[config.mk]
export PLATFORM = ihp-sg13g2
export DESIGN_NAME = tern_matvec_scheduler
export DESIGN_NICKNAME = d
export VERILOG_FILES = /design/src/rtl/tern_pkg.sv /design/src/rtl/tern_row_accumulator.sv /design/src/rtl/tern_matvec_scheduler.sv
export SDC_FILE = /design/constraint.sdc
export NUM_CORES = 1
export LEC_CHECK = 0
export BUFFER_PORTS_ARGS = -buffer_cell sg13g2_buf_4
export CORE_MARGIN = 24
export CORE_UTILIZATION = 40
export CTS_CLUSTER_DIAMETER = 80
export DETAILED_ROUTE_END_ITERATION = 6
export GPL_ROUTABILITY_DRIVEN = 0
export PLACE_DENSITY = 0.64
export SLEW_MARGIN = 20
export SYNTH_ARGS = -nofsm -noshare
export SYNTH_HDL_FRONTEND = slang
export SYNTH_HIERARCHICAL = 1
export SYNTH_SLANG_ARGS = --single-unit
[constraint.sdc]
create_clock -name clk -period 3.2 [get_ports clk]
set_input_delay 0.64 -clock clk [delete_from_list [all_inputs] [get_ports clk]]
set_output_delay 0.64 -clock clk [all_outputs]
set_load 0.005 [all_outputs]
[src/rtl/tern_pkg.sv]
// Shared constants, FSM state type and saturation helper for the ternary mat-vec scheduler.
package tern_pkg;

   localparam int unsigned VEC_LEN   = 4096;
   localparam int unsigned CHUNK     = 256;
   localparam int unsigned NCHUNK    = VEC_LEN / CHUNK;
   localparam int unsigned ACC_W     = 20;
   localparam int unsigned CSUM_W    = 17;
   localparam int unsigned CHUNK_W   = $clog2(NCHUNK);
   // Wide enough that NCHUNK full-scale chunk sums can never wrap before saturation.
   localparam int unsigned ACC_INT_W = CSUM_W + CHUNK_W;
   localparam int unsigned ROW_W     = 12;
   localparam int unsigned NROWS_W   = 13;

   typedef enum logic [1:0] {
      StIdle,
      StReq,
      StWait,
      StOut
   } state_e;

   function automatic logic [ACC_W-1:0] sat_acc(input logic [ACC_INT_W-1:0] v);
      logic [ACC_W-1:0] r;
      if (!v[ACC_INT_W-1] && |v[ACC_INT_W-2:ACC_W-1]) begin
         r = {1'b0, {(ACC_W-1){1'b1}}};
      end else if (v[ACC_INT_W-1] && !(&v[ACC_INT_W-2:ACC_W-1])) begin
         r = {1'b1, {(ACC_W-1){1'b0}}};
      end else begin
         r = v[ACC_W-1:0];
      end
      return r;
   endfunction

endpackage

[src/rtl/tern_row_accumulator.sv]
// Row accumulator: clears, adds sign-extended chunk sums, and exposes the saturated next value.
module tern_row_accumulator
   import tern_pkg::*;
(
   input  logic              clk,
   input  logic              rst,
   input  logic              clr,
   input  logic              add,
   input  logic [CSUM_W-1:0] chunk_sum,
   output logic [ACC_W-1:0]  sat_next
);

   logic [ACC_INT_W-1:0] acc_q;
   logic [ACC_INT_W-1:0] acc_d;

   always_comb begin
      acc_d = acc_q;
      if (clr) begin
         acc_d = '0;
      end else if (add) begin
         acc_d = acc_q + {{(ACC_INT_W-CSUM_W){chunk_sum[CSUM_W-1]}}, chunk_sum};
      end
   end

   // Saturated view of the value being written this cycle, so the result register
   // can capture the final chunk's contribution on the same edge.
   assign sat_next = sat_acc(acc_d);

   always_ff @(posedge clk or posedge rst) begin
      if (rst) begin
         acc_q <= '0;
      end else begin
         acc_q <= acc_d;
      end
   end

endmodule

[src/rtl/tern_matvec_scheduler.sv]
// Walks rows and chunks of a ternary matrix-vector job, one outstanding datapath request at a time.
module tern_matvec_scheduler #(
   parameter int unsigned VEC_LEN = tern_pkg::VEC_LEN,
   parameter int unsigned CHUNK   = tern_pkg::CHUNK,
   parameter int unsigned ACC_W   = tern_pkg::ACC_W
) (
   input  logic                       clk,
   input  logic                       rst,
   input  logic                       start,
   input  logic [12:0]                n_rows,
   output logic                       busy,
   output logic                       done,
   output logic                       w_req_valid,
   input  logic                       w_req_ready,
   output logic [11:0]                w_req_row,
   output logic [3:0]                 w_req_chunk,
   input  logic                       chunk_sum_valid,
   input  logic [16:0]                chunk_sum,
   output logic                       res_valid,
   input  logic                       res_ready,
   output logic [11:0]                res_row,
   output logic [ACC_W-1:0]           res_data
);

   import tern_pkg::*;

   localparam int unsigned LastChunk = VEC_LEN / CHUNK - 1;

   state_e             state;
   logic [NROWS_W-1:0] n_rows_q;
   logic               last_row;
   logic               acc_clr;
   logic               acc_add;
   logic [ACC_W-1:0]   sat_next;

   assign last_row = ({1'b0, w_req_row} == n_rows_q - NROWS_W'(1));

   always_comb begin
      acc_clr = 1'b0;
      acc_add = 1'b0;
      case (state)
         StIdle:  acc_clr = start && (n_rows != '0);
         StWait:  acc_add = chunk_sum_valid;
         StOut:   acc_clr = res_ready;
         default: acc_clr = 1'b0;
      endcase
   end

   tern_row_accumulator u_acc (
      .clk       (clk),
      .rst       (rst),
      .clr       (acc_clr),
      .add       (acc_add),
      .chunk_sum (chunk_sum),
      .sat_next  (sat_next)
   );

   // w_req_row / w_req_chunk double as the row and chunk counters.
   always_ff @(posedge clk or posedge rst) begin
      if (rst) begin
         state       <= StIdle;
         busy        <= 1'b0;
         done        <= 1'b0;
         w_req_valid <= 1'b0;
         w_req_row   <= '0;
         w_req_chunk <= '0;
         res_valid   <= 1'b0;
         res_row     <= '0;
         res_data    <= '0;
         n_rows_q    <= '0;
      end else begin
         done <= 1'b0;
         case (state)
            StIdle: begin
               if (start) begin
                  if (n_rows != '0) begin
                     n_rows_q    <= n_rows;
                     w_req_row   <= '0;
                     w_req_chunk <= '0;
                     busy        <= 1'b1;
                     w_req_valid <= 1'b1;
                     state       <= StReq;
                  end else begin
                     done <= 1'b1;
                  end
               end
            end
            StReq: begin
               if (w_req_ready) begin
                  w_req_valid <= 1'b0;
                  state       <= StWait;
               end
            end
            StWait: begin
               if (chunk_sum_valid) begin
                  if (w_req_chunk != CHUNK_W'(LastChunk)) begin
                     w_req_chunk <= w_req_chunk + 4'd1;
                     w_req_valid <= 1'b1;
                     state       <= StReq;
                  end else begin
                     res_valid <= 1'b1;
                     res_row   <= w_req_row;
                     res_data  <= sat_next;
                     state     <= StOut;
                  end
               end
            end
            StOut: begin
               if (res_ready) begin
                  res_valid <= 1'b0;
                  if (!last_row) begin
                     w_req_row   <= w_req_row + 12'd1;
                     w_req_chunk <= '0;
                     w_req_valid <= 1'b1;
                     state       <= StReq;
                  end else begin
                     done  <= 1'b1;
                     busy  <= 1'b0;
                     state <= StIdle;
                  end
               end
            end
            default: state <= StIdle;
         endcase
      end
   end

endmodule
==> results of run 1 <==
-- worst max-delay path by stage --
stage,endpoint,cells after the start,slack (ns)
floorplan,res_data[13],11,0.67
global placement,res_data[15],12,0.34
detailed placement,res_data[0],12,0.19
CTS,res_data[0],12,0.47
global route,res_data[0],12,0.23
finish,res_data[0],12,0.43
-- final cells by class --
class | count | area, um2
multi-input combinational | 493 | 5500
clock buffer | 17 | 749
timing repair buffer | 132 | 1590
clock inverter | 8 | 43.5
sequential | 88 | 4310
fill | 1434 | 12300
inverter | 32 | 174
-- layer usage --
metal | global-route usage [%] | vias up
Metal4 | 0 | 0
Metal2 | 16.6 | 2303
Metal3 | 11.5 | 88
Metal1 | - | 2607
Metal5 | 0 | -
-- power by group through the flow --
stage               combinational, uW  sequential [uW]  clock [uW]
floorplan                         980             1970           0
global placement                 1250             2040           0
detailed placement               1300             2050           0
CTS                              1310             2030        1110
global route                     1460             2060        1150
finish                           1310             2030        1100
-- stage by stage --
step | total power [uW] | std cells | area (um2) | worst slack (ns)
2_1_floorplan | 2950 | 640 | 10200 | 0.667
3_5_place_dp | 3340 | 745 | 11600 | 0.193
5_1_grt | 4670 | 770 | 12400 | 0.231
6_report | 4450 | 770 | 12400 | 0.431
3_3_place_gp | 3290 | 745 | 11600 | 0.342
4_1_cts | 4450 | 770 | 12400 | 0.466
-- state kept, by name, indices dropped and copies added (netlist names) --
| signal | cells |
|---|---|
| w_req_row | 12 |
| busy | 1 |
| state | 2 |
| w_req_chunk | 4 |
| done | 1 |
| res_row | 12 |
| res_data | 20 |
| n_rows_q | 13 |
| w_req_valid | 1 |
| res_valid | 1 |
| u_acc/acc_q | 21 |
-- cells by family (layout without fill, tap and decap cells) --
group,count (synthesis),after routing,share of synthesized area [%]
buffers and inverters,59,189,3.96
muxes,60,60,10.7
DFF,88,88,42.2
xor gates and xnor gates,45,45,6.39
and+or+nand+nor,253,253,22.5
AOI/OAI and AO/OA,135,135,14.3
-- cell usage in the layout (no fill, tap or decap), types with 14 or more instances in the layout --
cell       n
dfrbpq_1  88
buf_4     87
mux2_1    58
nor2_1    57
nand2_1   54
o21ai_1   48
buf_1     44
inv_1     40
a21oi_1   33
a221oi_1  31
xnor2_1   27
nand3_1   25
xor2_1    18
buf_16    16
nor3_1    14
and2_1    14
-- tightest hold or removal path: stages, from the launching register on --
cell and delay (ns):
dfrbpq_1 0.18, nand2_1 0.04, nand2_1 0.04
==> impl_metrics.env, run 1 <==
export IMPL_failed_checks="fanout limit"
export IMPL_crit_buf_inv=2
export IMPL_powerDensity_nw_per_um2=360
export IMPL_num_antenna_cells=0
export IMPL_maxCapViolations=0
export IMPL_slowest_stage="a221oi_1"
export IMPL_grt_pass1_wl_um=34400
export IMPL_drc_errors=0
export IMPL_crit_path_max_incr_delay_ns=0.40
export IMPL_top_layer_used="Metal4"
export IMPL_hold_class="reg -> reg"
export IMPL_start_kind="primary input"
export IMPL_worst_path_dominant_cell_family="compound AO/OA/AOI/OAI gates"
export IMPL_io_pins=88
export IMPL_hold_viol=0
export IMPL_firstDrtPassIters=4
export IMPL_synth_area_leaders="dfrbpq_1 42%, mux2_1 10%, a221oi_1 4.4%"
export IMPL_yosysMostFrequentCell="dfrbpq_1"
export IMPL_hold_slack_ns=0.291
export IMPL_synth_nets=676
export IMPL_rrSetupSlack_ns=0.57
export IMPL_drt_metal2_wl_um=11500
export IMPL_io_buffers=87
export IMPL_ys_warn_count=4
export IMPL_p_seq_share_pct=45.7
export IMPL_clock_fmax_mhz=361
export IMPL_grt_overflow_total=0
export IMPL_rows=41
export IMPL_netlist_area_um2=10200
export IMPL_rr_startpoint="u_acc/acc_q[2]"
export IMPL_ys_top_cells_by_count="88 x dfrbpq_1, 58 x mux2_1, 57 x nor2_1"
export IMPL_cts_hold_buffers=0
export IMPL_crit_type="in -> reg"
export IMPL_max_slew_margin_pct=83.1
export IMPL_die_w_um=208
export IMPL_cts_buffer_depth=2
export IMPL_rsz0062_at_grt="false"
export IMPL_setup_violations=0
export IMPL_hold_path_end="busy"
export IMPL_synth_avg_cell_area_um2=16.0
export IMPL_clock_latency_ns=0.29
export IMPL_hp_start="busy"
export IMPL_synthFlopType="dfrbpq_1"
export IMPL_drt_iter0_drc=282
export IMPL_area_growth_pct=21.1
export IMPL_ys_types=36
export IMPL_pwr_share_comb_pct=29.5
export IMPL_taps=0
export IMPL_r2r_end="res_data[0]"
export IMPL_cp_max_fo=8
export IMPL_finClkSkew_ns=0.00628
export IMPL_final_layout_size_suffix_gt1_share_pct=15.2
export IMPL_netlist_instances=640
export IMPL_wl_metal3_um=10200
export IMPL_die_area_um2=43200
export IMPL_worst_slew_pin_slew_ns=0.423
export IMPL_slew_violations=0
export IMPL_synth_yosys_seq_area_share_pct=42.2
export IMPL_htree_levels=4
export IMPL_ir_worst_vdd_uv=6610
export IMPL_p_leak_uw=0.846
export IMPL_setup_tns_final_ns=0
export IMPL_post_route_period_util_pct=86.5
export IMPL_cp_startpoint="chunk_sum[2]"
export IMPL_grt_use_total_pct=6.89
export IMPL_rr_worst_depth=11
export IMPL_wl_per_cell_um=28.6
export IMPL_p_clk_share_pct=24.8
export IMPL_synth_seq_cells=88
export IMPL_wirelength_um=22000
export IMPL_grt_max_degree=17
export IMPL_grt_pass1_vias=5121
export IMPL_viasPerCell=6.49
export IMPL_ctsRootBufferMaster="buf_8"
export IMPL_die_h_um=208
export IMPL_antenna_found_initial=0
export IMPL_switching_share_pct=29.4
export IMPL_cts_sinks=88
export IMPL_path_cells="buf_4 -> or2_1 -> nand3_1 -> a221oi_1 -> nor3_2 -> a221oi_1 -> mux2_1 -> xnor2_1 -> nand2_2 -> buf_1 -> a221oi_1 -> mux2_1"
export IMPL_period_needed_ns=2.77
export IMPL_crit_top_cell="a221oi_1"
export IMPL_numCtsBuffers=17
export IMPL_cp_required_ns=3.37
export IMPL_path_clk_slew_ns=0.03
export IMPL_cts_resized=0
export IMPL_initial_utilization_pct=41.4
export IMPL_post_route_util_pct=50.1
export IMPL_final_nets=800
export IMPL_cts_tree="built"
export IMPL_p_int_uw=3140
export IMPL_core_um2=24700
export IMPL_cts_setup_buffers=0
export IMPL_status="complete, but fails checks"
export IMPL_arrival_ns=2.94
export IMPL_switchingPower_uw=1310
export IMPL_detailroute_via_count=4998
export IMPL_dr_wl_metal4_um=349
export IMPL_antenna_left=0
export IMPL_fanout_violations=1
export IMPL_yosysTopAreaCell="dfrbpq_1"
export IMPL_cp_end_kind="flop"
export IMPL_hold_path_depth=2
export IMPL_dp_hpwl_um=17800
export IMPL_synth_top_cell_area_share_pct=42.2
Power figures use the tool's default switching activity.
==> inputs of run 2 (changes only) <==
CORE_UTILIZATION = 50   (was 40)
PLACE_DENSITY = 0.76   (was 0.64)
==> impl_metrics.env, run 2 (synthesis gave the netlist of run 1 again) <==
export IMPL_cp_depth=12
export IMPL_wirelength_um=21600
export IMPL_fanout_violations=1
export IMPL_grt_use_metal2_pct=20.5
export IMPL_path_cells="buf_4 -> and3_1 -> a221oi_1 -> a221oi_1 -> nor3_2 -> a221oi_1 -> mux2_1 -> xnor2_1 -> nand2_2 -> buf_1 -> a221oi_1 -> mux2_1"
export IMPL_io_buffers=87
export IMPL_power_total_uw=4450
export IMPL_setup_tns_final_ns=0
export IMPL_die_area_um2=36500
export IMPL_drt_iter0_drc=433
export IMPL_worst_slew_pin_slew_ns=0.411
export IMPL_detailroute_via_count=5192
export IMPL_crit_buf_inv=2
export IMPL_gr_usage_metal4_pct=0
export IMPL_io_pins=88
export IMPL_clock_latency_ns=0.30
export IMPL_worst_slack_ns=0.473
export IMPL_htree_levels=4
export IMPL_crit_path_max_incr_delay_ns=0.39
export IMPL_hold_viol=0
export IMPL_failed_checks="fanout limit"
export IMPL_area_growth_pct=20.8
export IMPL_r2r_end="res_data[4]"
export IMPL_cts_setup_buffers=0
export IMPL_rr_startpoint="u_acc/acc_q[2]"
export IMPL_wl_per_cell_um=28.1
export IMPL_cp_startpoint="chunk_sum[0]"
export IMPL_initial_utilization_pct=51.2
export IMPL_core_um2=19900
export IMPL_rsz0062_at_grt="false"
export IMPL_cp_max_fo=8
export IMPL_setup_violations=0
export IMPL_arrival_ns=2.91
export IMPL_dp_hpwl_um=17300
export IMPL_antenna_left=0
export IMPL_period_needed_ns=2.73
export IMPL_firstDrtPassIters=4
export IMPL_top_regs="u_acc/acc_q x21, res_data x20, n_rows_q x13"
export IMPL_cts_tree="built"
export IMPL_rrSetupSlack_ns=0.61
export IMPL_critPathCapture="res_data[4]"
export IMPL_antenna_found_initial=0
export IMPL_grt_max_degree=17
export IMPL_final_nets=797
export IMPL_post_route_util_pct=61.9
export IMPL_final_layout_size_suffix_gt1_share_pct=15.1
export IMPL_grtUsagemetal3_pct=12.6
export IMPL_dp_cells=742
export IMPL_post_route_period_util_pct=85.2
export IMPL_die_w_um=191
export IMPL_top_register="u_acc/acc_q"
export IMPL_place_ws_ns=0.216
export IMPL_ctsRootBufferMaster="buf_8"
export IMPL_layout_common_cells="88 x dfrbpq_1, 87 x buf_4, 58 x mux2_1, 57 x nor2_1, 54 x nand2_1"
export IMPL_drc_errors=0
export IMPL_maxCapViolations=0
export IMPL_instances_no_fill=767
export IMPL_cts_hold_buffers=0
export IMPL_cts_sinks=88
export IMPL_slew_violations=0
export IMPL_p_leak_uw=0.559
export IMPL_finClkSkew_ns=0.0113
export IMPL_hold_class="reg -> reg"
export IMPL_die_h_um=191
export IMPL_path_clk_slew_ns=0.03
export IMPL_ir_worst_vdd_uv=5210
export IMPL_slowest_stage="a221oi_1"
export IMPL_grt_pass1_wl_um=34300
export IMPL_grt_overflow_total=0
export IMPL_rows=37
export IMPL_top_usage_layer="Metal2"
export IMPL_grt_pass1_vias=5179
export IMPL_taps=0
export IMPL_status="complete, but fails checks"
export IMPL_cp_required_ns=3.38
export IMPL_grt_use_total_pct=8.07
export IMPL_cts_buffer_depth=2
export IMPL_num_antenna_cells=0
export IMPL_max_slew_margin_pct=83.6
export IMPL_numCtsBuffers=17
export IMPL_cts_resized=0
export IMPL_cp_end_kind="flop"
export IMPL_start_kind="primary input"
export IMPL_crit_type="in -> reg"
export IMPL_largest_register_ffs=21
export IMPL_clock_fmax_mhz=367
export IMPL_final_common_cell="dfrbpq_1"
export IMPL_powerDensity_nw_per_um2=361
export IMPL_viasPerCell=6.77
export IMPL_worst_path_dominant_cell_family="compound AO/OA/AOI/OAI gates"
export IMPL_rr_worst_depth=11
export IMPL_crit_top_cell="a221oi_1"
## run 2: layer usage
metal	share of wire, %	routed length (um)
Metal5	0	0
Metal2	52	11200
Metal4	2.9	616
Metal3	45	9710
## run 2: cell type report
class                      count  area [um2]
timing repair buffer         129        1570
fill                        1020        7590
clock buffer                  17         749
sequential                    88        4310
inverter                      32         174
clock inverter                 8        43.5
multi-input combinational    493        5500
## run 2: stage by stage
| step | area (um2) | hold slack, ns |
|---|---|---|
| 6_report | 12300 | 0.293 |
| 5_1_grt | 12300 | 0.320 |
| 4_1_cts | 12300 | 0.300 |
| 3_5_place_dp | 11600 | 0.290 |
| 3_3_place_gp | 11600 | 0.284 |
| 2_1_floorplan | 10200 | 0.274 |
## run 2: worst min-delay path by stage
stage	start	endpoint	cells after the start
floorplan	busy	busy	2
global placement	busy	busy	2
detailed placement	busy	busy	2
CTS	busy	busy	2
global route	busy	busy	2
finish	busy	busy	2
## run 2: worst reg2reg max path: cells and delay by family, from the launching register on
family	cells	stage delay [ns]
AOI/OAI and AO/OA	3	0.87
xor gates and xnor gates	1	0.20
buffers and inverters	1	0.17
DFF	1	0.26
muxes	2	0.39
and+or+nand+nor	4	0.58
## run 2: power breakdown
part / internal (uW) / switching [uW]
Combinational: 571 / 751
Clock: 755 / 345
Sequential: 1810 / 216
